This run uses the IHP SG13G2 PDK with a modified .lib file. The gates' delay, capacitance and power values were changed, so the results differ from those of the original IHP SG13G2. The other PDK files (.lef, .gds, wire RC) are unchanged.

`config.mk`:
```
export PLATFORM = ihp-sg13g2
export DESIGN_NAME = jpeg_bitstream_feeder
export DESIGN_NICKNAME = d
export VERILOG_FILES = /design/src/rtl/jpeg_bitstream_feeder.sv
export SDC_FILE = /design/constraint.sdc
export NUM_CORES = 1
export LEC_CHECK = 0
export BUFFER_PORTS_ARGS = -buffer_cell sg13g2_buf_2
export CORE_UTILIZATION = 40
export DETAILED_ROUTE_END_ITERATION = 8
export LIB_FILES = /design/modified/sg13g2_stdcell_typ_1p20V_25C.lib
export PLACE_DENSITY_LB_ADDON = 0.1
export SETUP_SLACK_MARGIN = 0.3
export SLEW_MARGIN = 20
export SYNTH_ARGS = -nofsm -noshare
export SYNTH_HDL_FRONTEND = slang
export SYNTH_SLANG_ARGS = --single-unit
```
`constraint.sdc`:
```
create_clock -name clk_i -period 3.3 [get_ports clk_i]
set_input_delay 0.33 -clock clk_i [delete_from_list [all_inputs] [get_ports clk_i]]
set_output_delay 0.33 -clock clk_i [all_outputs]
set_load 0.05 [all_outputs]
```
`src/rtl/jpeg_bitstream_feeder.sv`:
```
// jpeg_bitstream_feeder: packs scan bytes into bit-reversed BUS_W words, buffers them, pads with all-ones after end of scan.
// Optional marker stripping (FF00 unstuff, RSTn drop, EOI end) is enabled by defining JPEG_FEEDER_STUFF_STRIP_EN.
module jpeg_bitstream_feeder #(
  parameter int BUS_W      = 32,
  parameter int FIFO_DEPTH = 4
) (
  input  logic             clk_i,
  input  logic             rst_ni,
  input  logic             start_i,
  input  logic [7:0]       byte_data_i,
  input  logic             byte_valid_i,
  output logic             byte_ready_o,
  input  logic             byte_last_i,
  input  logic             request_i,
  output logic [BUS_W-1:0] data_in_o,
  output logic             valid_in_o,
  output logic             done_o,
  output logic             stuff_err_o,
  output logic [31:0]      words_sent_o
);
  localparam int NB = BUS_W / 8;
  localparam int CW = (NB > 1) ? $clog2(NB) : 1;
  localparam int AW = $clog2(FIFO_DEPTH);
  localparam logic [2:0] S_IDLE   = 3'd0;
  localparam logic [2:0] S_ACTIVE = 3'd1;
  localparam logic [2:0] S_FLUSH  = 3'd2;
  localparam logic [2:0] S_DRAIN  = 3'd3;
  localparam logic [2:0] S_PAD    = 3'd4;

  logic [2:0]       st_q, st_d;
  logic [BUS_W-1:0] pk_q, pk_d;
  logic [CW-1:0]    cnt_q, cnt_d;
  logic [BUS_W-1:0] mem_q [FIFO_DEPTH];
  logic [AW-1:0]    wp_q, rp_q;
  logic [AW:0]      fc_q;
  logic [BUS_W-1:0] data_q;
  logic             valid_q;
  logic [31:0]      ws_q;
  logic             full, empty, acc, pack_v, end_scan, push, pop, pad_pop;
  logic [7:0]       pack_b;
  logic [BUS_W-1:0] push_w;

  function automatic logic [7:0] rev8(input logic [7:0] b);
    for (int j = 0; j < 8; j++) rev8[j] = b[7-j];
  endfunction

  assign full         = fc_q == (AW+1)'(FIFO_DEPTH);
  assign empty        = fc_q == '0;
  assign byte_ready_o = (st_q == S_ACTIVE) && !full;
  assign acc          = byte_valid_i && byte_ready_o && !start_i;
  assign pop          = !start_i && request_i && !empty;
  assign pad_pop      = !start_i && request_i && empty && (st_q == S_PAD);
  assign data_in_o    = data_q;
  assign valid_in_o   = valid_q;
  assign done_o       = st_q == S_PAD;
  assign words_sent_o = ws_q;

`ifdef JPEG_FEEDER_STUFF_STRIP_EN
  logic pend_q, pend_d, err_q, err_d;
  // An FF is held back until its successor shows whether it is data or a marker.
  always_comb begin
    pack_v   = 1'b0;
    pack_b   = byte_data_i;
    end_scan = 1'b0;
    pend_d   = pend_q;
    err_d    = err_q;
    if (acc && !pend_q) begin
      pend_d   = (byte_data_i == 8'hFF) && !byte_last_i;
      pack_v   = !pend_d;
      end_scan = byte_last_i;
    end else if (acc) begin
      pend_d   = 1'b0;
      pack_v   = byte_data_i == 8'h00;
      pack_b   = 8'hFF;
      end_scan = byte_last_i || (byte_data_i == 8'hD9);
      err_d    = err_q || !(pack_v || byte_data_i[7:3] == 5'b11010 || byte_data_i == 8'hD9);
    end
  end
  always_ff @(posedge clk_i or negedge rst_ni) begin
    if (!rst_ni) begin
      pend_q <= 1'b0;
      err_q  <= 1'b0;
    end else begin
      pend_q <= start_i ? 1'b0 : pend_d;
      err_q  <= start_i ? 1'b0 : err_d;
    end
  end
  assign stuff_err_o = err_q;
`else
  assign pack_v      = acc;
  assign pack_b      = byte_data_i;
  assign end_scan    = acc && byte_last_i;
  assign stuff_err_o = 1'b0;
`endif

  // Empty lanes rest at all-ones so a flushed partial word is already padded.
  always_comb begin
    st_d   = st_q;
    pk_d   = pk_q;
    cnt_d  = cnt_q;
    push   = 1'b0;
    push_w = pk_q;
    if (pack_v) begin
      pk_d[8*cnt_q +: 8] = rev8(pack_b);
      push   = cnt_q == CW'(NB-1);
      push_w = pk_d;
      cnt_d  = push ? '0 : cnt_q + 1'b1;
      pk_d   = push ? '1 : pk_d;
    end
    case (st_q)
      S_ACTIVE: st_d = end_scan ? S_FLUSH : S_ACTIVE;
      S_FLUSH: begin
        if (cnt_q == '0) begin
          st_d = S_DRAIN;
        end else if (!full) begin
          push   = 1'b1;
          push_w = pk_q;
          pk_d   = '1;
          cnt_d  = '0;
          st_d   = S_DRAIN;
        end
      end
      S_DRAIN: st_d = empty ? S_PAD : S_DRAIN;
      default: st_d = st_q;
    endcase
    if (start_i) begin
      st_d  = S_ACTIVE;
      pk_d  = '1;
      cnt_d = '0;
      push  = 1'b0;
    end
  end

  always_ff @(posedge clk_i or negedge rst_ni) begin
    if (!rst_ni) begin
      st_q  <= S_IDLE;
      pk_q  <= '1;
      cnt_q <= '0;
    end else begin
      st_q  <= st_d;
      pk_q  <= pk_d;
      cnt_q <= cnt_d;
    end
  end

  always_ff @(posedge clk_i) begin
    if (push) mem_q[wp_q] <= push_w;
  end

  always_ff @(posedge clk_i or negedge rst_ni) begin
    if (!rst_ni) begin
      wp_q <= '0;
      rp_q <= '0;
      fc_q <= '0;
    end else if (start_i) begin
      wp_q <= '0;
      rp_q <= '0;
      fc_q <= '0;
    end else begin
      wp_q <= push ? wp_q + 1'b1 : wp_q;
      rp_q <= pop ? rp_q + 1'b1 : rp_q;
      fc_q <= fc_q + {{AW{1'b0}}, push} - {{AW{1'b0}}, pop};
    end
  end

  always_ff @(posedge clk_i or negedge rst_ni) begin
    if (!rst_ni) begin
      data_q  <= '0;
      valid_q <= 1'b0;
      ws_q    <= '0;
    end else begin
      valid_q <= pop || pad_pop;
      data_q  <= pop ? mem_q[rp_q] : (pad_pop ? '1 : data_q);
      ws_q    <= start_i ? '0 : ws_q + {31'd0, pop};
    end
  end
endmodule

```
`ihp-sg13g2_excerpts/config.mk`:
```
# Some lines of ihp-sg13g2/config.mk
# A value set with ?= is a default, which the design's own settings replace.
export DONT_USE_CELLS += \
sg13g2_lgcp_1 \
sg13g2_sighold \
sg13g2_slgcp_1 \
sg13g2_dfrbp_2
export MIN_ROUTING_LAYER    ?= Metal2
export MAX_ROUTING_LAYER    ?= Metal5
```
`ihp-sg13g2_excerpts/tech.lef`:
```
# Some lines of ihp-sg13g2/lef/sg13g2_tech.lef
LAYER Metal2
  TYPE ROUTING ;
  DIRECTION VERTICAL ;
  PITCH 0.48 ;
  WIDTH 0.20 ;
END Metal2
LAYER Metal3
  TYPE ROUTING ;
  DIRECTION HORIZONTAL ;
  PITCH 0.42 ;
  WIDTH 0.20 ;
END Metal3
LAYER Metal4
  TYPE ROUTING ;
  DIRECTION VERTICAL ;
  PITCH 0.48 ;
  WIDTH 0.20 ;
END Metal4
LAYER Metal5
  TYPE ROUTING ;
  DIRECTION HORIZONTAL ;
  PITCH 0.42 ;
  WIDTH 0.20 ;
END Metal5
# Some lines of ihp-sg13g2/lef/sg13g2_stdcell.lef
SITE CoreSite
  CLASS CORE ;
  SIZE 0.48 BY 3.78 ;
END CoreSite
```
`ihp-sg13g2_excerpts/setRC.tcl`:
```
# Some lines of ihp-sg13g2/setRC.tcl
# Resistance in kohm and capacitance in pF, per um of wire. Final timing uses extracted values instead.
set_layer_rc -layer Metal2 -resistance 2.53519E-03 -capacitance 1.69121E-04
set_layer_rc -layer Metal3 -resistance 1.54329E-03 -capacitance 1.82832E-04
set_layer_rc -layer Metal4 -resistance 6.31424E-04 -capacitance 1.66454E-04
set_layer_rc -layer Metal5 -resistance 6.84051E-04 -capacitance 8.57431E-05
set_wire_rc -signal -resistance 2.07259E-03 -capacitance 1.73072E-04
set_wire_rc -clock -resistance 2.48603E-03 -capacitance 1.44812E-04
```
`ihp-sg13g2_excerpts/modified/cells.lib`:
```
/* Modified .lib (not the original IHP SG13G2 values) */
/* Excerpt of the modified library that the flow read. It holds, for a selection of cell families,
   the type with the most instances after synthesis of the first run. Some cells of the worst setup
   path after synthesis of the first run are included. Some of that path's arcs have their delay
   table, with only the index points near the path's slews and loads. The other tables are samples,
   cut to their first index points. Everything else is left out. */
/* /design/modified/sg13g2_stdcell_typ_1p20V_25C.lib (modified) */
library (sg13g2_stdcell_typ_1p20V_25C) {
  delay_model : table_lookup;
  capacitive_load_unit (1,pf);
  leakage_power_unit : "1pW";
  time_unit : "1ns";
  voltage_unit : "1V";
  nom_voltage : 1.2;
  power_lut_template (POWER_7x7ds1) {
    variable_1 : input_transition_time;
    variable_2 : total_output_net_capacitance;
  }
  lu_table_template (TIMING_DELAY_7x7ds1) {
    variable_1 : input_net_transition;
    variable_2 : total_output_net_capacitance;
  }
  power_lut_template (passive_POWER_7x1ds1) {
    variable_1 : input_transition_time;
  }
  cell (sg13g2_a21oi_1) {
    area : 9.072;
    cell_leakage_power : 155.689;
    pin (Y) {
      direction : "output";
      function : "!((A1*A2)+B1)";
      timing () {
        related_pin : "A2";
        timing_sense : negative_unate;
        timing_type : combinational;
        cell_rise (TIMING_DELAY_7x7ds1) {
          index_1 ("0.0186, 0.0966, 0.174");
          index_2 ("0.001, 0.0234, 0.039");
          values ( \
            "0.067583, 0.229335, 0.340462", \
            "0.102243, 0.270154, 0.381454", \
            "0.123167, 0.304395, 0.416767" \
          );
        }
      }
    }
    pin (A1) {
      direction : "input";
      capacitance : 0.00265225;
      rise_capacitance : 0.00262761;
      fall_capacitance : 0.00267689;
    }
    pin (A2) {
      direction : "input";
      capacitance : 0.00268355;
      rise_capacitance : 0.00272432;
      fall_capacitance : 0.00264278;
    }
    pin (B1) {
      direction : "input";
      capacitance : 0.0025329;
      rise_capacitance : 0.00259494;
      fall_capacitance : 0.00247086;
    }
  }
  cell (sg13g2_and2_1) {
    area : 9.072;
    cell_leakage_power : 189.902;
    pin (X) {
      direction : "output";
      function : "(A*B)";
      timing () {
        related_pin : "A";
        timing_sense : positive_unate;
        timing_type : combinational;
        cell_rise (TIMING_DELAY_7x7ds1) {
          index_1 ("0.0186, 0.0966");
          index_2 ("0.001, 0.0234");
          values ( \
            "0.0716013, 0.145889", \
            "0.106366, 0.181705" \
          );
        }
      }
    }
    pin (A) {
      direction : "input";
      capacitance : 0.00231373;
      rise_capacitance : 0.00231538;
      fall_capacitance : 0.00231207;
    }
    pin (B) {
      direction : "input";
      capacitance : 0.00230787;
      rise_capacitance : 0.00235644;
      fall_capacitance : 0.00225929;
    }
  }
  cell (sg13g2_buf_1) {
    area : 7.2576;
    cell_leakage_power : 163.269;
    pin (X) {
      direction : "output";
      function : "A";
    }
    pin (A) {
      direction : "input";
      capacitance : 0.00185598;
      rise_capacitance : 0.00188004;
      fall_capacitance : 0.00183192;
    }
  }
  cell (sg13g2_buf_2) {
    area : 9.072;
    pin (X) {
      direction : "output";
      function : "A";
      timing () {
        related_pin : "A";
        timing_sense : positive_unate;
        timing_type : combinational;
        cell_fall (TIMING_DELAY_7x7ds1) {
          index_1 ("0.0186, 0.0966");
          index_2 ("0.001, 0.0468");
          values ( \
            "0.106833, 0.214494", \
            "0.170325, 0.280261" \
          );
        }
      }
    }
    pin (A) {
      direction : "input";
      capacitance : 0.00214779;
      rise_capacitance : 0.00218366;
      fall_capacitance : 0.00211193;
    }
  }
  cell (sg13g2_dfrbpq_1) {
    area : 48.9888;
    cell_leakage_power : 1072.08;
    pin (Q) {
      direction : "output";
      function : "IQ";
      timing () {
        related_pin : "CLK";
        timing_sense : non_unate;
        timing_type : rising_edge;
        cell_fall (TIMING_DELAY_7x7ds1) {
          index_1 ("0.0186, 0.0966");
          index_2 ("0.001, 0.0234, 0.039");
          values ( \
            "0.205199, 0.278127, 0.324162", \
            "0.255219, 0.328314, 0.374532" \
          );
        }
      }
    }
    pin (CLK) {
      direction : "input";
      capacitance : 0.00204956;
      rise_capacitance : 0.00219732;
      fall_capacitance : 0.00187718;
      internal_power () {
        rise_power (passive_POWER_7x1ds1) {
          index_1 ("0.0186, 0.0966, 0.174");
          values ( \
            "0.0121515, 0.0117266, 0.0117556" \
          );
        }
      }
    }
    pin (D) {
      direction : "input";
      capacitance : 0.00105052;
      rise_capacitance : 0.00104305;
      fall_capacitance : 0.00105799;
    }
    pin (RESET_B) {
      direction : "input";
      capacitance : 0.00376413;
      rise_capacitance : 0.00377148;
      fall_capacitance : 0.003758;
    }
    ff (IQ,IQN) {
      clear : "RESET_B'";
      clocked_on : "CLK";
      next_state : "D";
    }
  }
  cell (sg13g2_inv_1) {
    area : 5.4432;
    cell_leakage_power : 139.237;
    pin (Y) {
      direction : "output";
      function : "!(A)";
      timing () {
        related_pin : "A";
        timing_sense : negative_unate;
        timing_type : combinational;
        cell_rise (TIMING_DELAY_7x7ds1) {
          index_1 ("0.0186, 0.0966");
          index_2 ("0.001, 0.0234, 0.039");
          values ( \
            "0.0224155, 0.0925376, 0.139669", \
            "0.0434184, 0.138843, 0.187853" \
          );
        }
      }
    }
    pin (A) {
      direction : "input";
      capacitance : 0.00263805;
      rise_capacitance : 0.00268566;
      fall_capacitance : 0.00259045;
    }
  }
  cell (sg13g2_mux2_1) {
    area : 18.144;
    cell_leakage_power : 549.336;
    pin (X) {
      direction : "output";
      function : "(!S*A0)+(S*A1)";
      timing () {
        related_pin : "A0";
        timing_sense : positive_unate;
        timing_type : combinational;
        cell_rise (TIMING_DELAY_7x7ds1) {
          index_1 ("0.0186, 0.0966");
          index_2 ("0.001, 0.0234");
          values ( \
            "0.106535, 0.201764", \
            "0.154424, 0.250102" \
          );
        }
      }
      internal_power () {
        related_pin : "S";
        rise_power (POWER_7x7ds1) {
          index_1 ("0.0186, 0.0966");
          index_2 ("0.001, 0.0234, 0.039");
          values ( \
            "0.00971214, 0.0101194, 0.0101488", \
            "0.00961441, 0.010001, 0.0100635" \
          );
        }
      }
    }
    pin (A0) {
      direction : "input";
      capacitance : 0.00197419;
      rise_capacitance : 0.00200434;
      fall_capacitance : 0.00194404;
    }
    pin (A1) {
      direction : "input";
      capacitance : 0.00204807;
      rise_capacitance : 0.0020781;
      fall_capacitance : 0.00201805;
    }
    pin (S) {
      direction : "input";
      capacitance : 0.00358572;
      rise_capacitance : 0.00361858;
      fall_capacitance : 0.00355286;
    }
  }
  cell (sg13g2_nand3_1) {
    area : 9.072;
    cell_leakage_power : 117.699;
    pin (Y) {
      direction : "output";
      function : "!(A*B*C)";
      timing () {
        related_pin : "A";
        timing_sense : negative_unate;
        timing_type : combinational;
        cell_rise (TIMING_DELAY_7x7ds1) {
          index_1 ("0.0186, 0.0966, 0.174");
          index_2 ("0.001, 0.0234");
          values ( \
            "0.0304861, 0.106371", \
            "0.0586601, 0.157518", \
            "0.0726406, 0.198162" \
          );
        }
      }
    }
    pin (A) {
      direction : "input";
      capacitance : 0.00230382;
      rise_capacitance : 0.00233259;
      fall_capacitance : 0.00227504;
    }
    pin (B) {
      direction : "input";
      capacitance : 0.00240759;
      rise_capacitance : 0.00249193;
      fall_capacitance : 0.00232326;
    }
    pin (C) {
      direction : "input";
      capacitance : 0.00238334;
      rise_capacitance : 0.0024802;
      fall_capacitance : 0.00228647;
    }
  }
  cell (sg13g2_nor2_1) {
    area : 7.2576;
    cell_leakage_power : 111.117;
    pin (Y) {
      direction : "output";
      function : "!(A+B)";
      internal_power () {
        related_pin : "B";
        rise_power (POWER_7x7ds1) {
          index_1 ("0.0186, 0.0966");
          index_2 ("0.001, 0.0234, 0.039");
          values ( \
            "0.00199674, 0.00237021, 0.00237245", \
            "0.00192217, 0.00214379, 0.00217554" \
          );
        }
      }
    }
    pin (A) {
      direction : "input";
      capacitance : 0.00228051;
      rise_capacitance : 0.00225914;
      fall_capacitance : 0.00230189;
    }
    pin (B) {
      direction : "input";
      capacitance : 0.00218929;
      rise_capacitance : 0.00224458;
      fall_capacitance : 0.00213401;
    }
  }
  cell (sg13g2_nor3_1) {
    area : 9.072;
    pin (Y) {
      direction : "output";
      function : "!(A+B+C)";
      timing () {
        related_pin : "A";
        timing_sense : negative_unate;
        timing_type : combinational;
        cell_rise (TIMING_DELAY_7x7ds1) {
          index_1 ("0.0186, 0.0966, 0.174");
          index_2 ("0.0234, 0.039, 0.0648");
          values ( \
            "0.482303, 0.721248, 1.11568", \
            "0.530222, 0.769916, 1.16573", \
            "0.568195, 0.808264, 1.20421" \
          );
        }
      }
    }
    pin (A) {
      direction : "input";
      capacitance : 0.00225823;
      rise_capacitance : 0.0022276;
      fall_capacitance : 0.00228886;
    }
    pin (B) {
      direction : "input";
      capacitance : 0.00226669;
      rise_capacitance : 0.00225949;
      fall_capacitance : 0.00227391;
    }
    pin (C) {
      direction : "input";
      capacitance : 0.00217407;
      rise_capacitance : 0.00223214;
      fall_capacitance : 0.002116;
    }
  }
  cell (sg13g2_o21ai_1) {
    area : 9.072;
    cell_leakage_power : 258.346;
    pin (Y) {
      direction : "output";
      function : "!((A1+A2)*B1)";
      timing () {
        related_pin : "A2";
        timing_sense : negative_unate;
        timing_type : combinational;
        cell_fall (TIMING_DELAY_7x7ds1) {
          index_1 ("0.6408, 1.263");
          index_2 ("0.001, 0.0234");
          values ( \
            "0.121791, 0.361596", \
            "0.137292, 0.474343" \
          );
        }
      }
    }
    pin (A1) {
      direction : "input";
      capacitance : 0.00249495;
      rise_capacitance : 0.00256349;
      fall_capacitance : 0.0024264;
    }
    pin (A2) {
      direction : "input";
      capacitance : 0.00247204;
      rise_capacitance : 0.00261038;
      fall_capacitance : 0.00233371;
    }
    pin (B1) {
      direction : "input";
      capacitance : 0.00237513;
      rise_capacitance : 0.00244172;
      fall_capacitance : 0.00230853;
    }
  }
  cell (sg13g2_or2_1) {
    area : 9.072;
    cell_leakage_power : 257.365;
    pin (X) {
      direction : "output";
      function : "(A+B)";
      timing () {
        related_pin : "A";
        timing_sense : positive_unate;
        timing_type : combinational;
        cell_rise (TIMING_DELAY_7x7ds1) {
          index_1 ("0.0186, 0.0966, 0.174");
          index_2 ("0.001, 0.0234");
          values ( \
            "0.0546757, 0.118671", \
            "0.0907245, 0.155227", \
            "0.113972, 0.179318" \
          );
        }
      }
    }
    pin (A) {
      direction : "input";
      capacitance : 0.00192563;
      rise_capacitance : 0.00191825;
      fall_capacitance : 0.00193299;
    }
    pin (B) {
      direction : "input";
      capacitance : 0.00179175;
      rise_capacitance : 0.00183219;
      fall_capacitance : 0.00175131;
    }
  }
  cell (sg13g2_tiehi) {
    area : 7.2576;
    cell_leakage_power : 65.6147;
    pin (L_HI) {
      direction : "output";
      function : "1";
    }
  }
  cell (sg13g2_xor2_1) {
    area : 14.5152;
    cell_leakage_power : 332.671;
    pin (X) {
      direction : "output";
      function : "(A^B)";
      timing () {
        related_pin : "A";
        timing_sense : non_unate;
        timing_type : combinational;
        cell_rise (TIMING_DELAY_7x7ds1) {
          index_1 ("0.0186, 0.0966, 0.174");
          index_2 ("0.001, 0.0234");
          values ( \
            "0.0587262, 0.190667", \
            "0.0873396, 0.223767", \
            "0.10485, 0.25163" \
          );
        }
      }
    }
    pin (A) {
      direction : "input";
      capacitance : 0.00540055;
      rise_capacitance : 0.00546483;
      fall_capacitance : 0.00533627;
    }
    pin (B) {
      direction : "input";
      capacitance : 0.00482747;
      rise_capacitance : 0.00490376;
      fall_capacitance : 0.00475118;
    }
  }
}
```
(results with the modified .lib)
### After elaboration in Yosys (flattened, before gate mapping)

Memories as Yosys holds them, arrays and structs flattened.
Index checks and enable logic that the tools add are counted.

| cells by class | value |
|---|---|
| reduce and logical (&&, ||, !) cells | 19 |
| add/subtract/negate cells | 7 |
| shifts and indexed selects | 2 |
| eq/ne operators | 7 |
| muxes and demuxes | 38 |

Operators by type and width:

| cell | number |
|---|---|
| $mux 32 | 13 |
| $neg 5->34 | 1 |
| $shift 8x34->32 const A | 1 |
| $shiftx 8x34->32 | 1 |
| $add 32x1->32 | 1 |
| $bwmux 32 | 1 |
| $mux 2 | 11 |
| $mux 3 | 5 |
| $pmux 3 s3 | 1 |
| $logic_and 1x1->1 | 8 |
| $mux 1 | 7 |
| $add 2x1->2 const B | 3 |
| $eq 3x2->1 const B | 2 |
| $eq 3x3->1 const B | 2 |
| $reduce_bool 2->1 | 3 |
| $ne 4x4->1 const B | 1 |
| $reduce_bool 4->1 | 1 |
| $add 3x1->3 | 1 |
| $eq 3x1->1 const B | 1 |
| $logic_not 1->1 | 3 |
| $logic_not 3->1 | 1 |
| $sub 3x1->3 | 1 |
| $eq 2x2->1 const B | 1 |
| $logic_not 2->1 | 1 |
| 2 further kinds | 2 |

| storage, ports and cells | value |
|---|---|
| memories | 1 |
| RAM bits | 128 |
| logic and storage cells | 83 |
| output and inout bits | 68 |
| bits in registers | 109 |
| bits of input ports | 14 |

Memories:

| memory | depth | bits a word | rd ports | clocked after memory_dff | write ports | RTL line | source |
|---|---|---|---|---|---|---|---|
| mem_q | 4 | 32 | 1 | 0 | 1 | 33 | `logic [BUS_W-1:0] mem_q [FIFO_DEPTH];` |

### Logic depth before layout (Yosys ltp)

Gate-level depths: netlist of the first run.

| depth | value |
|---|---|
| depth in word-level cells | 13 |
| mapped depth | 11 |
| gate-level depth less buffers | 6 |

### Least setup slack after synthesis of the first run

Ideal clock, no wire load.

| timing path | value |
|---|---|
| path type | reg2reg |
| from | register st_q[0] |
| to | register data_q[10] (netlist: data_in_o[10]) |
| data arrival time | 2.072 ns |
| path buffers | 3 |
| library setup time | 0.172 ns |
| stages on the path, launching flop included | 7 |
| path slack | 1.056 ns |
| period minus slack after synthesis | 2.244 ns |
| data required time | 3.128 ns |
| path through | dfrbpq_1 -> buf_2 -> nor3_1 -> o21ai_1 -> buf_1 -> buf_1 -> a21oi_1 |

| on the way | value |
|---|---|
| cells in the longest elaborated chain, start to end | 3 |

Ends and longest elaborated chain:

| what | RTL line | source |
|---|---|---|
| from (decl) | 30 | `logic [2:0] st_q, st_d;` |
| from (signal assigned) | 140 | `st_q <= st_d;` |
| $eq 3x3->1 | -- |  |
| net done_o | 17 | `output logic done_o,` |
| $logic_and 1x1->1 | 52 | `assign pad_pop = !start_i && request_i && empty && (st_q == S_PAD);` |
| $reduce_bool 2->1 (no line) | -- |  |
| to (signal assigned) | 173 | `data_q <= pop ? mem_q[rp_q] : (pad_pop ? '1 : data_q);` |
| to (decl) | 36 | `logic [BUS_W-1:0] data_q;` |

The timed path passes the listed nets, and every way through them passes these cells.
A chain may end at the register's enable or synchronous reset.

### Final worst setup path of the first run

| timing path | value |
|---|---|
| from | register st_q[0] |
| to | memory mem_q[3][29] |

| on the way | value |
|---|---|
| cells in the longest elaborated chain, start to end | 11 |
| elaborated cells between the ends (all ways) | 16 |
| classes of those cells | 2 x eq/ne; 11 x mux; 3 x reduce/logical |

Ends and longest elaborated chain:

| what | RTL line | source |
|---|---|---|
| $eq 3x1->1 | 49 | `assign byte_ready_o = (st_q == S_ACTIVE) && !full;` |
| $logic_and 1x1->1 | 49 |  |
| $logic_and 1x1->1 (2 in a row) | 50 | `assign acc = byte_valid_i && byte_ready_o && !start_i;` |
| $mux 1 | 103 | `if (pack_v) begin` |
| $mux 1 | 115 | `end else if (!full) begin` |
| $mux 1 | 113 | `if (cnt_q == '0) begin` |
| $mux 1 | 110 | `case (st_q)` |
| $mux 1 | 126 | `if (start_i) begin` |
| $mux 1 | 147 | `if (push) mem_q[wp_q] <= push_w;` |
| $mux 1 (implied by the code) | 147 |  |
| to (decl) | 33 |  |

Parallel ways exist; a longest one is shown, timed or not.

### The excerpt's cells in the synthesized netlist of the first run

Cells by type:

| cell type | number | total area (um^2) |
|---|---|---|
| dfrbpq_1 | 237 | 11610.3 |
| nor2_1 | 134 | 972.5 |
| mux2_1 | 130 | 2358.7 |
| a21oi_1 | 71 | 644.1 |
| inv_1 | 42 | 228.6 |
| buf_1 | 33 | 239.5 |
| nand3_1 | 26 | 235.9 |
| and2_1 | 25 | 226.8 |
| xor2_1 | 23 | 333.8 |
| buf_2 | 20 | 181.4 |
| o21ai_1 | 8 | 72.6 |
| nor3_1 | 6 | 54.4 |
| or2_1 | 4 | 36.3 |
| tiehi | 1 | 7.3 |
| types not in the excerpt (19) | 112 | 2351.4 |
| all cells | 872 | 19553.7 |

### Cell delays on the worst setup path before layout of the first run

Ideal clock, no wire load.

| start of the path | value |
|---|---|
| path type | reg2reg |
| launch clock arrival | 0.0000 ns |

Arcs:

| cell type | pins | edge in and out | input slew (ns) | load capacitance (pF) | arc delay (ns) | arrival at the output (ns) |
|---|---|---|---|---|---|---|
| dfrbpq_1 | CLK to Q | rise to fall | 0.0000 | 0.0021 | 0.1969 | 0.1969 |
| buf_2 | A to X | fall to fall | 0.0235 | 0.0181 | 0.1511 | 0.3480 |
| nor3_1 | A to Y | fall to rise | 0.0711 | 0.0526 | 0.9626 | 1.3106 |
| o21ai_1 | A2 to Y | rise to fall | 1.1820 | 0.0018 | 0.1473 | 1.4579 |
| buf_1 | A to X | fall to fall | 0.1648 | 0.0134 | 0.2365 | 1.6944 |
| buf_1 | A to X | fall to fall | 0.0947 | 0.0264 | 0.2592 | 1.9536 |
| a21oi_1 | A2 to Y | fall to rise | 0.1563 | 0.0010 | 0.1187 | 2.0723 |

| end of the path | value |
|---|---|
| data arrival time | 2.0723 ns |
| data required time | 3.1280 ns |
| path slack | 1.0557 ns |

(results with the modified .lib)
==> results of run 1 <==
## layout by cell type (no fill, tap or decap)
| master | synthesis | routed |
|---|---|---|
| dfrbpq_1 | 237 | 237 |
| nor2_1 | 134 | 134 |
| mux2_1 | 130 | 130 |
| tiehi | 1 | 128 |
| buf_2 | 20 | 83 |
| buf_1 | 33 | 80 |
| a21oi_1 | 71 | 71 |
| inv_1 | 42 | 42 |
| mux4_1 | 32 | 32 |
| buf_16 | 0 | 32 |
| nand3_1 | 26 | 26 |
| and2_1 | 25 | 25 |
| xor2_1 | 23 | 23 |
| nand4_1 | 12 | 12 |
| nand2_1 | 10 | 10 |
| xnor2_1 | 10 | 10 |
| buf_8 | 16 | 10 |
| o21ai_1 | 8 | 8 |
| nor3_1 | 6 | 6 |
| nand2b_1 | 4 | 4 |
| or2_1 | 4 | 4 |
| nor2b_1 | 4 | 4 |
| nor2b_2 | 3 | 3 |
| and3_1 | 3 | 3 |
| nor3_2 | 2 | 2 |
| and4_1 | 2 | 2 |
| or3_1 | 2 | 2 |
| nor4_2 | 2 | 2 |
| a221oi_1 | 2 | 2 |
| a22oi_1 | 2 | 2 |
| nand3b_1 | 1 | 1 |
| a21o_1 | 1 | 1 |
| tielo | 1 | 1 |
## flip-flops by register name (all words and copies together), names as in the netlist
signal,cells
pk_q,32
st_q,3
valid_in_o,1
fc_q,3
words_sent_o,32
data_in_o,32
cnt_q,2
mem_q,128
wp_q,2
rp_q,2
## final cells by class
cell class	count	area, µm²
tie cells	129	936
inverters	42	229
multi-input cells	519	6860
repair buffers	163	1330
fillers	2766	25800
clock buffers	42	1690
flip-flops and latches	237	11600
## metrics by stage
step	area [µm²]	utilization [%]	hold slack, ns
floorplan	20500	-	0.325
global placement	21000	43.3	0.335
detailed placement	21000	43.3	0.339
CTS	22700	46.8	0.0391
global route	22700	46.8	0.0387
finish	22700	46.8	0.0751
## layer usage
metal   part of all wire, %  GRT usage (%)
Metal2                   52           16.1
Metal3                   47           11.7
Metal4                 0.67              0
Metal5                    0              0
## worst max-delay path: cells and delay by family, from the launching register on
kind                   cells  cell delay [ns]
buffers and inverters      3             0.90
AND/OR/NAND/NOR            4             0.82
multiplexers               1             0.22
flip-flops                 1             0.33
AO/OA/AOI/OAI              1             0.15
## logic make-up (layout without fill, tap and decap cells)
logic type / Yosys count / after routing / share of synthesized area [%]
AO/OA/AOI/OAI: 84 / 84 / 3.99
buffers and inverters: 114 / 247 / 5.47
flip-flops: 237 / 237 / 59.4
XOR/XNOR: 33 / 33 / 2.45
other: 2 / 129 / 0.0742
multiplexers: 162 / 162 / 18.3
AND/OR/NAND/NOR: 240 / 240 / 10.3
## worst min-delay path by stage
stage / cells after the start / start / to / slack [ns]
floorplan: 1 / pk_q[24] / pk_q[24] / 0.32
global placement: 1 / pk_q[27] / pk_q[27] / 0.34
detailed placement: 1 / pk_q[27] / pk_q[27] / 0.34
CTS: 2 / start_i / rp_q[1] / 0.04
global route: 2 / start_i / rp_q[1] / 0.04
finish: 2 / start_i / rp_q[1] / 0.08
## power by group through the flow
stage / Combinational, mW / Clock [mW] / Sequential [mW]
floorplan: 0.324 / 0 / 4.87
global placement: 0.666 / 0 / 4.73
detailed placement: 0.663 / 0 / 4.73
CTS: 0.669 / 2.91 / 4.67
global route: 0.715 / 3.01 / 4.69
finish: 0.657 / 2.87 / 4.67
==> run_results.csv, run 1 <==
group,metric,value,unit
worst_setup_path,slowest_stage,"dfrbpq_1",
sta,rsz0062_at_grt,"false",
hold_path,hold_class,"input port to flip-flop",
worst_setup_path,worstReg2RegEnd,"mem_q[3][29]",
clock_network,cts_tree,"built",
place,hpwlAfterDp,24900,µm
clock_network,cts_setup_buffers,0,
drt,drt_first_iter_violations,248,
die,num_rows,58,
die,die_w,256,µm
sta,post-route-worst-setup-slack,0.716,ns
worst_setup_path,r2r_start,"st_q[0]",
die,nWellTaps,0,
drt,wl_metal4,226,µm
yosys,yosysSeqAreaShare,59.4,%
drt,wire_per_inst,29.6,µm
yosys,synth.most_common_cell,"dfrbpq_1",
sta,final.setup_skew,0.0126,ns
power,pwr-share-comb,8.0,%
drt,routedLengthmetal2,17500,µm
yosys,syn-instance-count,872,
die,ios,82,
worst_setup_path,setup.worst_path.class,"flip-flop to flip-flop",
worst_setup_path,end_kind,"flip-flop",
worst_setup_path,crit_arrival,2.97,ns
yosys,synth.cell_area,19600,µm²
worst_setup_path,slowest_delay,0.33,ns
global_routing,grt_use_total,6.84,%
layout,instances_no_fill,1132,
worst_setup_path,path_common_cell,"buf_1",
drt,drt-total-wl,33500,µm
place,pre_cts_ws,0.688,ns
sta,slew_headroom,77.9,%
die,coreArea,48400,µm²
power,total_power,8.20,mW
flow_run,max_cap_viol_count,0,
place,place_congestion,0.456,
yosys,synth_top_area_share,59.4,%
worst_setup_path,rr_worst_depth,9,
clock_network,cts.sinks,237,
layout,fin_nets,1145,
drt,remaining_drc_errors,0,
power,power.share.clock,35.0,%
clock_network,clk_latency,0.55,ns
drt,drt-vias-per-instance,5.79,
global_routing,grt_pass1_wl,51700,µm
clock_network,cts-root-buf,"buf_8",
power,power.density,362,nW/µm²
yosys,synth.largest_area_cell,"dfrbpq_1",
yosys,synth-seq-cells,237,
sta,finalSetupViolations,0,
global_routing,antenna_found_initial,0,
power,power_leakage,2160,nW
global_routing,grt_pass1_vias,7255,
worst_setup_path,critPathMaxFanout,8,
layout,drive_gt1_share,11.7,%
clock_network,cts.reportedPaths.clkPinSlew,0.04,ns
worst_setup_path,worstSetupStartpoint,"st_q[0]",
yosys,synth_common_cells,"237 x dfrbpq_1, 134 x nor2_1, 130 x mux2_1, 71 x a21oi_1, 42 x inv_1",
die,initial_utilization,40.4,%
place,portBuffers,80,
worst_setup_path,cp_cell_sequence,"nand2b_1 -> nor2_1 -> nand4_1 -> buf_1 -> buf_1 -> buf_1 -> nor2_1 -> a21oi_1 -> mux2_1",
yosys,synth.area.top_cells,"dfrbpq_1 59%, mux2_1 12%, mux4_1 6.2%",
drt,firstDrtPassIters,4,
clock_network,cts_hold_buf,0,
sta,drv_fanout,0,
drt,vias,6553,
layout,diodes,0,
drt,antenna_left,0,
power,power.net_switching,1.12,mW
die,die-area,65600,µm²
power,seqPwrFrac,56.9,%
clock_network,clock_path_buffers,3,
sta,period_needed,2.58,ns
clock_network,htreeDepth,3,
die,die_h,256,µm
sta,slew_viol_final,0,
sta,hold_violations,0,
sta,worst_pin_slew,0.553,ns
global_routing,grt_start_max_net_pins,9,
drt,metal3RoutedLength,15800,µm
worst_setup_path,cp.required,3.68,ns
clock_network,cts_resized,0,
power,internal_power,7.08,mW
yosys,synth_warnings,1,
sta,finalSetupTns,0,ns
sta,fmax,387,MHz
place,placed_cells,1090,
global_routing,globalRouteOverflowTotal,0,
yosys,ys_types,33,
layout,syn_to_final_growth,15.9,%
power,ir_worst_vdd,11.4,mV
worst_setup_path,start_kind,"flip-flop",
power,switching_share,13.6,%
run_status,status,"finished clean",
worst_setup_path,critPathCapture,"mem_q[3][29]",
yosys,synthesis.area_per_instance,22.4,µm²
yosys,synth_ff_type,"dfrbpq_1",
worst_setup_path,r2r_setup_slack,0.72,ns
sta,fin_crit_sh,78.3,%
clock_network,cts_buffers,39,
Note: power is estimated with default switching activity, not from simulation.
==> run 2: changes to the inputs <==
Clock period 3.3 ns to 2.4 ns, I/O delays scaled along.
(results with the modified .lib)
==> run 2 against run 1 <==
Effect of this change:
- global-route usage grew 0.13 points
- sequential share of layout area shrank 2.5 points
- via count grew 2.7%
- routed wire length grew 1.8%
- clock power grew 38%
- clock-buffer cell count is the same
- critical path type unchanged
- largest cell class unchanged
==> run_results.csv, run 2 (synthesis gave the netlist of run 1 again) <==
group,metric,value,unit
run_status,status,"finished clean",
place,pre_cts_ws,0.0621,ns
power,switching_share,13.7,%
power,power_leakage,2120,nW
worst_setup_path,cp_top_family,"simple AND/OR/NAND/NOR gates",
worst_setup_path,r2r_start,"st_q[1]",
die,initial_utilization,40.4,%
worst_setup_path,start_kind,"flip-flop",
layout,regMostFlops,"mem_q",
drt,vias,6729,
worst_setup_path,critPathMaxFanout,7,
layout,syn_to_final_growth,21.9,%
global_routing,grt_pass1_vias,7470,
sta,final.setup_skew,0.0144,ns
global_routing,grt_start_max_net_pins,9,
sta,finalSetupTns,0,ns
sta,drv_fanout,0,
layout,largest_reg_flops,128,
clock_network,cts_buffers,39,
power,seqPwrFrac,56.7,%
sta,slew_viol_final,0,
sta,worst_pin_slew,0.474,ns
hold_path,worstHoldPathCells,4,
worst_setup_path,end_kind,"flip-flop",
drt,drt-vias-per-instance,5.71,
worst_setup_path,crit_buf_inv,1,
drt,drt-total-wl,34100,µm
worst_setup_path,path_common_cell,"nor2b_2",
die,num_rows,58,
clock_network,cts-root-buf,"buf_8",
layout,diodes,0,
global_routing,grt_use_total,6.98,%
clock_network,htreeDepth,3,
drt,wire_per_inst,28.9,µm
die,die_w,256,µm
worst_setup_path,rr_worst_depth,7,
sta,slew_headroom,81.1,%
global_routing,grt_pass1_wl,53100,µm
power,power.share.clock,35.0,%
layout,n_fill_cell,2691,
layout,final_cell_mix,"234 x dfrbpq_1, 131 x nor2_1, 130 x mux2_1",
die,die_h,256,µm
layout,instances_no_fill,1179,
clock_network,clock_path_buffers,3,
place,portBuffers,80,
die,die-area,65600,µm²
sta,fmax,486,MHz
drt,antenna_left,0,
sta,rsz0062_at_grt,"true",
die,nWellTaps,0,
worst_setup_path,worstReg2RegEnd,"mem_q[2][17]",
worst_setup_path,cp_cell_sequence,"nor2b_2 -> nor2b_2 -> nand4_1 -> nand2_1 -> and3_2 -> buf_16 -> mux2_1",
power,internal_power,9.77,mW
sta,fin_crit_sh,85.7,%
flow_run,max_cap_viol_count,0,
power,power.net_switching,1.55,mW
layout,mostFrequentLayoutCell,"dfrbpq_1",
worst_setup_path,cp.required,2.77,ns
power,power.density,475,nW/µm²
place,placed_cells,1116,
layout,postLayoutCoreUtil,49.2,%
die,ios,82,
worst_setup_path,crit_arrival,2.43,ns
global_routing,globalRouteOverflowTotal,0,
hold_path,hp-start,"byte_last_i",
global_routing,antenna_found_initial,0,
layout,drive_gt1_share,18.7,%
clock_network,cts_tree,"built",
layout,fin_nets,1192,
worst_setup_path,setup.worst_path.class,"flip-flop to flip-flop",
sta,hold_violations,0,
clock_network,cts.sinks,237,
hold_path,hold_end,"st_q[0]",
worst_setup_path,r2r_setup_slack,0.34,ns
worst_setup_path,slowest_stage,"and3_2",
drt,remaining_drc_errors,0,
clock_network,cts.reportedPaths.clkPinSlew,0.04,ns
worst_setup_path,slowest_delay,0.35,ns
power,pwr-share-comb,8.3,%
power,total_power,11.3,mW
sta,post-route-worst-setup-slack,0.343,ns
place,hpwlAfterDp,24800,µm
sta,period_needed,2.06,ns
drt,drt_first_iter_violations,296,
sta,finalSetupViolations,0,
die,coreArea,48400,µm²
power,ir_worst_vdd,7.92,mV
drt,firstDrtPassIters,4,
hold_path,hold_class,"input port to flip-flop",
clock_network,clk_latency,0.55,ns
place,place_congestion,0.455,
run 2: cell types whose count changed in the layout (fill, tap and decap cells not counted), moves of 3 or more:
| cell | before | now |
|---|---|---|
| buf_16 | 32 | 42 |
| buf_1 | 80 | 70 |
| buf_4 | 0 | 4 |
| a21oi_1 | 71 | 54 |
| buf_8 | 10 | 25 |
| dfrbpq_1 | 237 | 234 |
| buf_2 | 83 | 111 |
| nor2_2 | 0 | 3 |
| nor2_1 | 134 | 131 |
| a21oi_2 | 0 | 17 |
| dfrbpq_2 | 0 | 3 |
run 2: worst max-delay path by stage:
| stage | cells past startpoint | endpoint | startpoint | slack, ns |
|---|---|---|---|---|
| 6_report | 7 | mem_q[2][17] | st_q[1] | 0.34 |
| 5_1_grt | 7 | mem_q[3][13] | st_q[1] | 0.23 |
| 4_1_cts | 8 | pk_q[22] | st_q[1] | 0.25 |
| 3_5_place_dp | 7 | mem_q[1][11] | st_q[1] | 0.06 |
| 3_3_place_gp | 7 | mem_q[1][11] | st_q[1] | 0.06 |
| 2_1_floorplan | 8 | words_sent_o[31] | words_sent_o[0] | 0.32 |
run 2: through the flow:
stage	hold slack [ns]	area (µm²)
final	0.147	23800
after global routing	0.0957	23800
after CTS	0.0815	23300
after detailed placement	0.338	21200
after global placement	0.339	21200
after floorplan	0.325	20500
run 2: final cells by class:
cell class | instances | area [µm²] | area share, %
Sequential cell | 237 | 11600 | 48.7
Multi-Input combinational cell | 519 | 6990 | 29.3
Timing Repair Buffer | 210 | 2380 | 9.99
Clock buffer | 42 | 1690 | 7.08
Tie cell | 129 | 936 | 3.93
Inverter | 42 | 229 | 0.959
run 2: power groups by stage:
stage	clock network [mW]	logic (mW)	registers, mW
6_report	3.96	0.945	6.42
5_1_grt	4.16	1.03	6.44
4_1_cts	4.02	0.935	6.42
3_5_place_dp	0	0.923	6.50
3_3_place_gp	0	0.922	6.50
2_1_floorplan	0	0.446	6.70
run 2: per-layer routing:
layer	share of wire (%)	global-route usage (%)	wire length, µm	vias up
Metal5	0	0	0	-
Metal3	47	12.1	16200	22
Metal4	0.55	0	188	0
Metal1	-	-	-	3688
Metal2	52	16.1	17800	3019
run 2: worst min-delay path, stage by stage:
cell and delay, ns:
buf_2 0.11, a22oi_1 0.10, nor2_1 0.11, nor2_1 0.08
run 2: repair_timing:
| action | CTS | global route |
|---|---|---|
| endpoints found under the setup margin | 153 | 187 |
| hold buffers | 0 | 0 |
| setup buffers | 10 | 11 |
| resized for setup | 62 | 51 |
| pin swaps | 6 | 9 |
==> run 3: changes to the inputs <==
Clock period 2.4 ns to 2 ns, I/O delays scaled along.
(results with the modified .lib)
==> run 3 against run 2 <==
Effect of this change:
- the run now ends with setup timing unresolved
- total power is 21% higher
- combinational power up 34%
- critical path type unchanged
- clock power is 20% higher
- non-clock buffer count up 46
- setup slack got worse by 0.40 ns
- clock skew about the same
- largest cell class unchanged
- utilization is 4.3 points higher
==> run_results.csv, run 3 (synthesis gave the netlist of run 1 again) <==
group,metric,value,unit
hold_path,hold_class,"input port to flip-flop",
drt,drt_first_iter_violations,204,
place,place_congestion,0.456,
clock_network,clk_latency,0.55,ns
run_status,violations,"setup timing",
power,power_leakage,2050,nW
clock_network,cts_buffers,39,
sta,fin_crit_sh,103,%
drt,antenna_left,0,
worst_setup_path,crit_arrival,2.43,ns
hold_path,hp-start,"byte_last_i",
sta,rsz0062_at_grt,"true",
die,die_h,256,µm
drt,remaining_drc_errors,0,
worst_setup_path,rr_worst_depth,9,
worst_setup_path,path_common_cell,"buf_1",
global_routing,grt_pass1_wl,53900,µm
worst_setup_path,setup.worst_path.class,"flip-flop to flip-flop",
worst_setup_path,crit_buf_inv,3,
sta,slew_viol_final,0,
layout,postLayoutCoreUtil,53.5,%
worst_setup_path,cp_top_family,"simple AND/OR/NAND/NOR gates",
layout,n_fill_cell,2555,
drt,drt-vias-per-instance,5.55,
layout,syn_to_final_growth,32.4,%
worst_setup_path,cp.required,2.37,ns
flow_run,max_cap_viol_count,0,
clock_network,cts-root-buf,"buf_8",
worst_setup_path,r2r_start,"fc_q[1]",
run_status,status,"finished, violations left",
global_routing,antenna_found_initial,0,
place,portBuffers,80,
sta,hold_violations,0,
global_routing,globalRouteOverflowTotal,0,
sta,drv_fanout,0,
place,placed_cells,1139,
layout,largest_reg_flops,128,
layout,fin_nets,1238,
power,total_power,13.7,mW
place,hpwlAfterDp,25200,µm
sta,finalSetupViolations,63,
sta,slew_headroom,85.8,%
layout,regMostFlops,"mem_q",
die,coreArea,48400,µm²
layout,design_area,25900,µm²
drt,wire_per_inst,29.0,µm
sta,post-route-worst-setup-slack,-0.0617,ns
power,ir_worst_vdd,7.16,mV
worst_setup_path,slowest_delay,0.29,ns
sta,finalSetupTns,-1.11,ns
sta,final.setup_skew,0.0142,ns
worst_setup_path,r2r_setup_slack,-0.06,ns
worst_setup_path,worstSetupStartpoint,"fc_q[1]",
place,placed_cell_area,21500,µm²
worst_setup_path,worstReg2RegEnd,"words_sent_o[16]",
worst_setup_path,end_kind,"flip-flop",
sta,fmax,485,MHz
worst_setup_path,start_kind,"flip-flop",
die,nWellTaps,0,
sta,timing.hold.ws,0.110,ns
hold_path,worstHoldPathCells,4,
die,initial_utilization,40.4,%
hold_path,hold_end,"st_q[0]",
layout,final_cell_mix,"225 x dfrbpq_1, 130 x mux2_1, 128 x tiehi",
drt,firstDrtPassIters,4,
sta,worst_pin_slew,0.357,ns
die,die_w,256,µm
drt,vias,6799,
clock_network,cts.reportedPaths.clkPinSlew,0.05,ns
drt,drt-total-wl,35600,µm
sta,period_needed,2.06,ns
power,power.density,530,nW/µm²
worst_setup_path,cp_cell_sequence,"buf_1 -> or3_1 -> nand4_1 -> buf_8 -> nor4_2 -> buf_1 -> nand3_1 -> xor2_1 -> nor2_1",
die,ios,82,
global_routing,grt_pass1_vias,7449,
global_routing,grt_start_max_net_pins,9,
clock_network,cts.sinks,237,
clock_network,clock_path_buffers,3,
clock_network,cts_tree,"built",
clock_network,htreeDepth,3,
global_routing,grt_use_total,7.14,%
die,die-area,65600,µm²
worst_setup_path,slowest_stage,"nor4_2",
layout,diodes,0,
die,num_rows,58,
layout,drive_gt1_share,32.2,%
place,pre_cts_ws,-0.270,ns
layout,mostFrequentLayoutCell,"dfrbpq_1",
layout,instances_no_fill,1225,
worst_setup_path,critPathMaxFanout,4,
[run 3: changes by cell type in the layout (fill, tap and decap cells not counted), moves of 4 or more]
cell,before,now
nand2_1,9,5
nor2_1,131,40
buf_1,70,85
buf_2,111,93
nand2_2,1,5
dfrbpq_1,234,225
buf_16,42,59
a21oi_2,17,50
nor2_2,3,94
a21oi_1,54,21
dfrbpq_2,3,12
buf_8,25,59
[run 3: how the worst max path moves through the flow]
stage,end,slack (ns),cells after the start
6_report,words_sent_o[16],-0.06,9
5_1_grt,mem_q[1][9],-0.19,8
4_1_cts,words_sent_o[24],-0.03,9
3_5_place_dp,mem_q[1][21],-0.27,7
3_3_place_gp,mem_q[0][8],-0.27,7
2_1_floorplan,words_sent_o[31],-0.03,10
[run 3: power breakdown]
group          switching [mW]  internal, mW
combinational           0.615         0.653
clock                    1.19          3.57
sequential              0.112          7.59
[run 3: cell type report]
type	count	area [µm²]	share of cell area, %
multi-input combinational	519	7540	29.1
sequential	237	11600	44.9
tie	129	936	3.62
inverter	42	234	0.904
timing repair buffer	256	3870	14.9
clock buffer	42	1690	6.52
[run 3: worst reg2reg max path, stage by stage, from the launching register on]
cell and delay (ns):
dfrbpq_1 0.26, buf_1 0.15, or3_1 0.09, nand4_1 0.25, buf_8 0.28, nor4_2 0.29, buf_1 0.25, nand3_1 0.11
xor2_1 0.12, nor2_1 0.09
[run 3: per-layer routing]
layer | global-route usage, % | wire length [µm]
Metal2 | 16.9 | 19100
Metal3 | 12.1 | 16300
Metal4 | 0 | 203
Metal5 | 0 | 0
[run 3: what timing repair did]
action	in CTS	in global routing
setup endpoints to repair	228	233
pin swaps	27	65
hold buffers	0	0
setup buffers	24	20
cloned	0	0
gates resized for setup	188	139
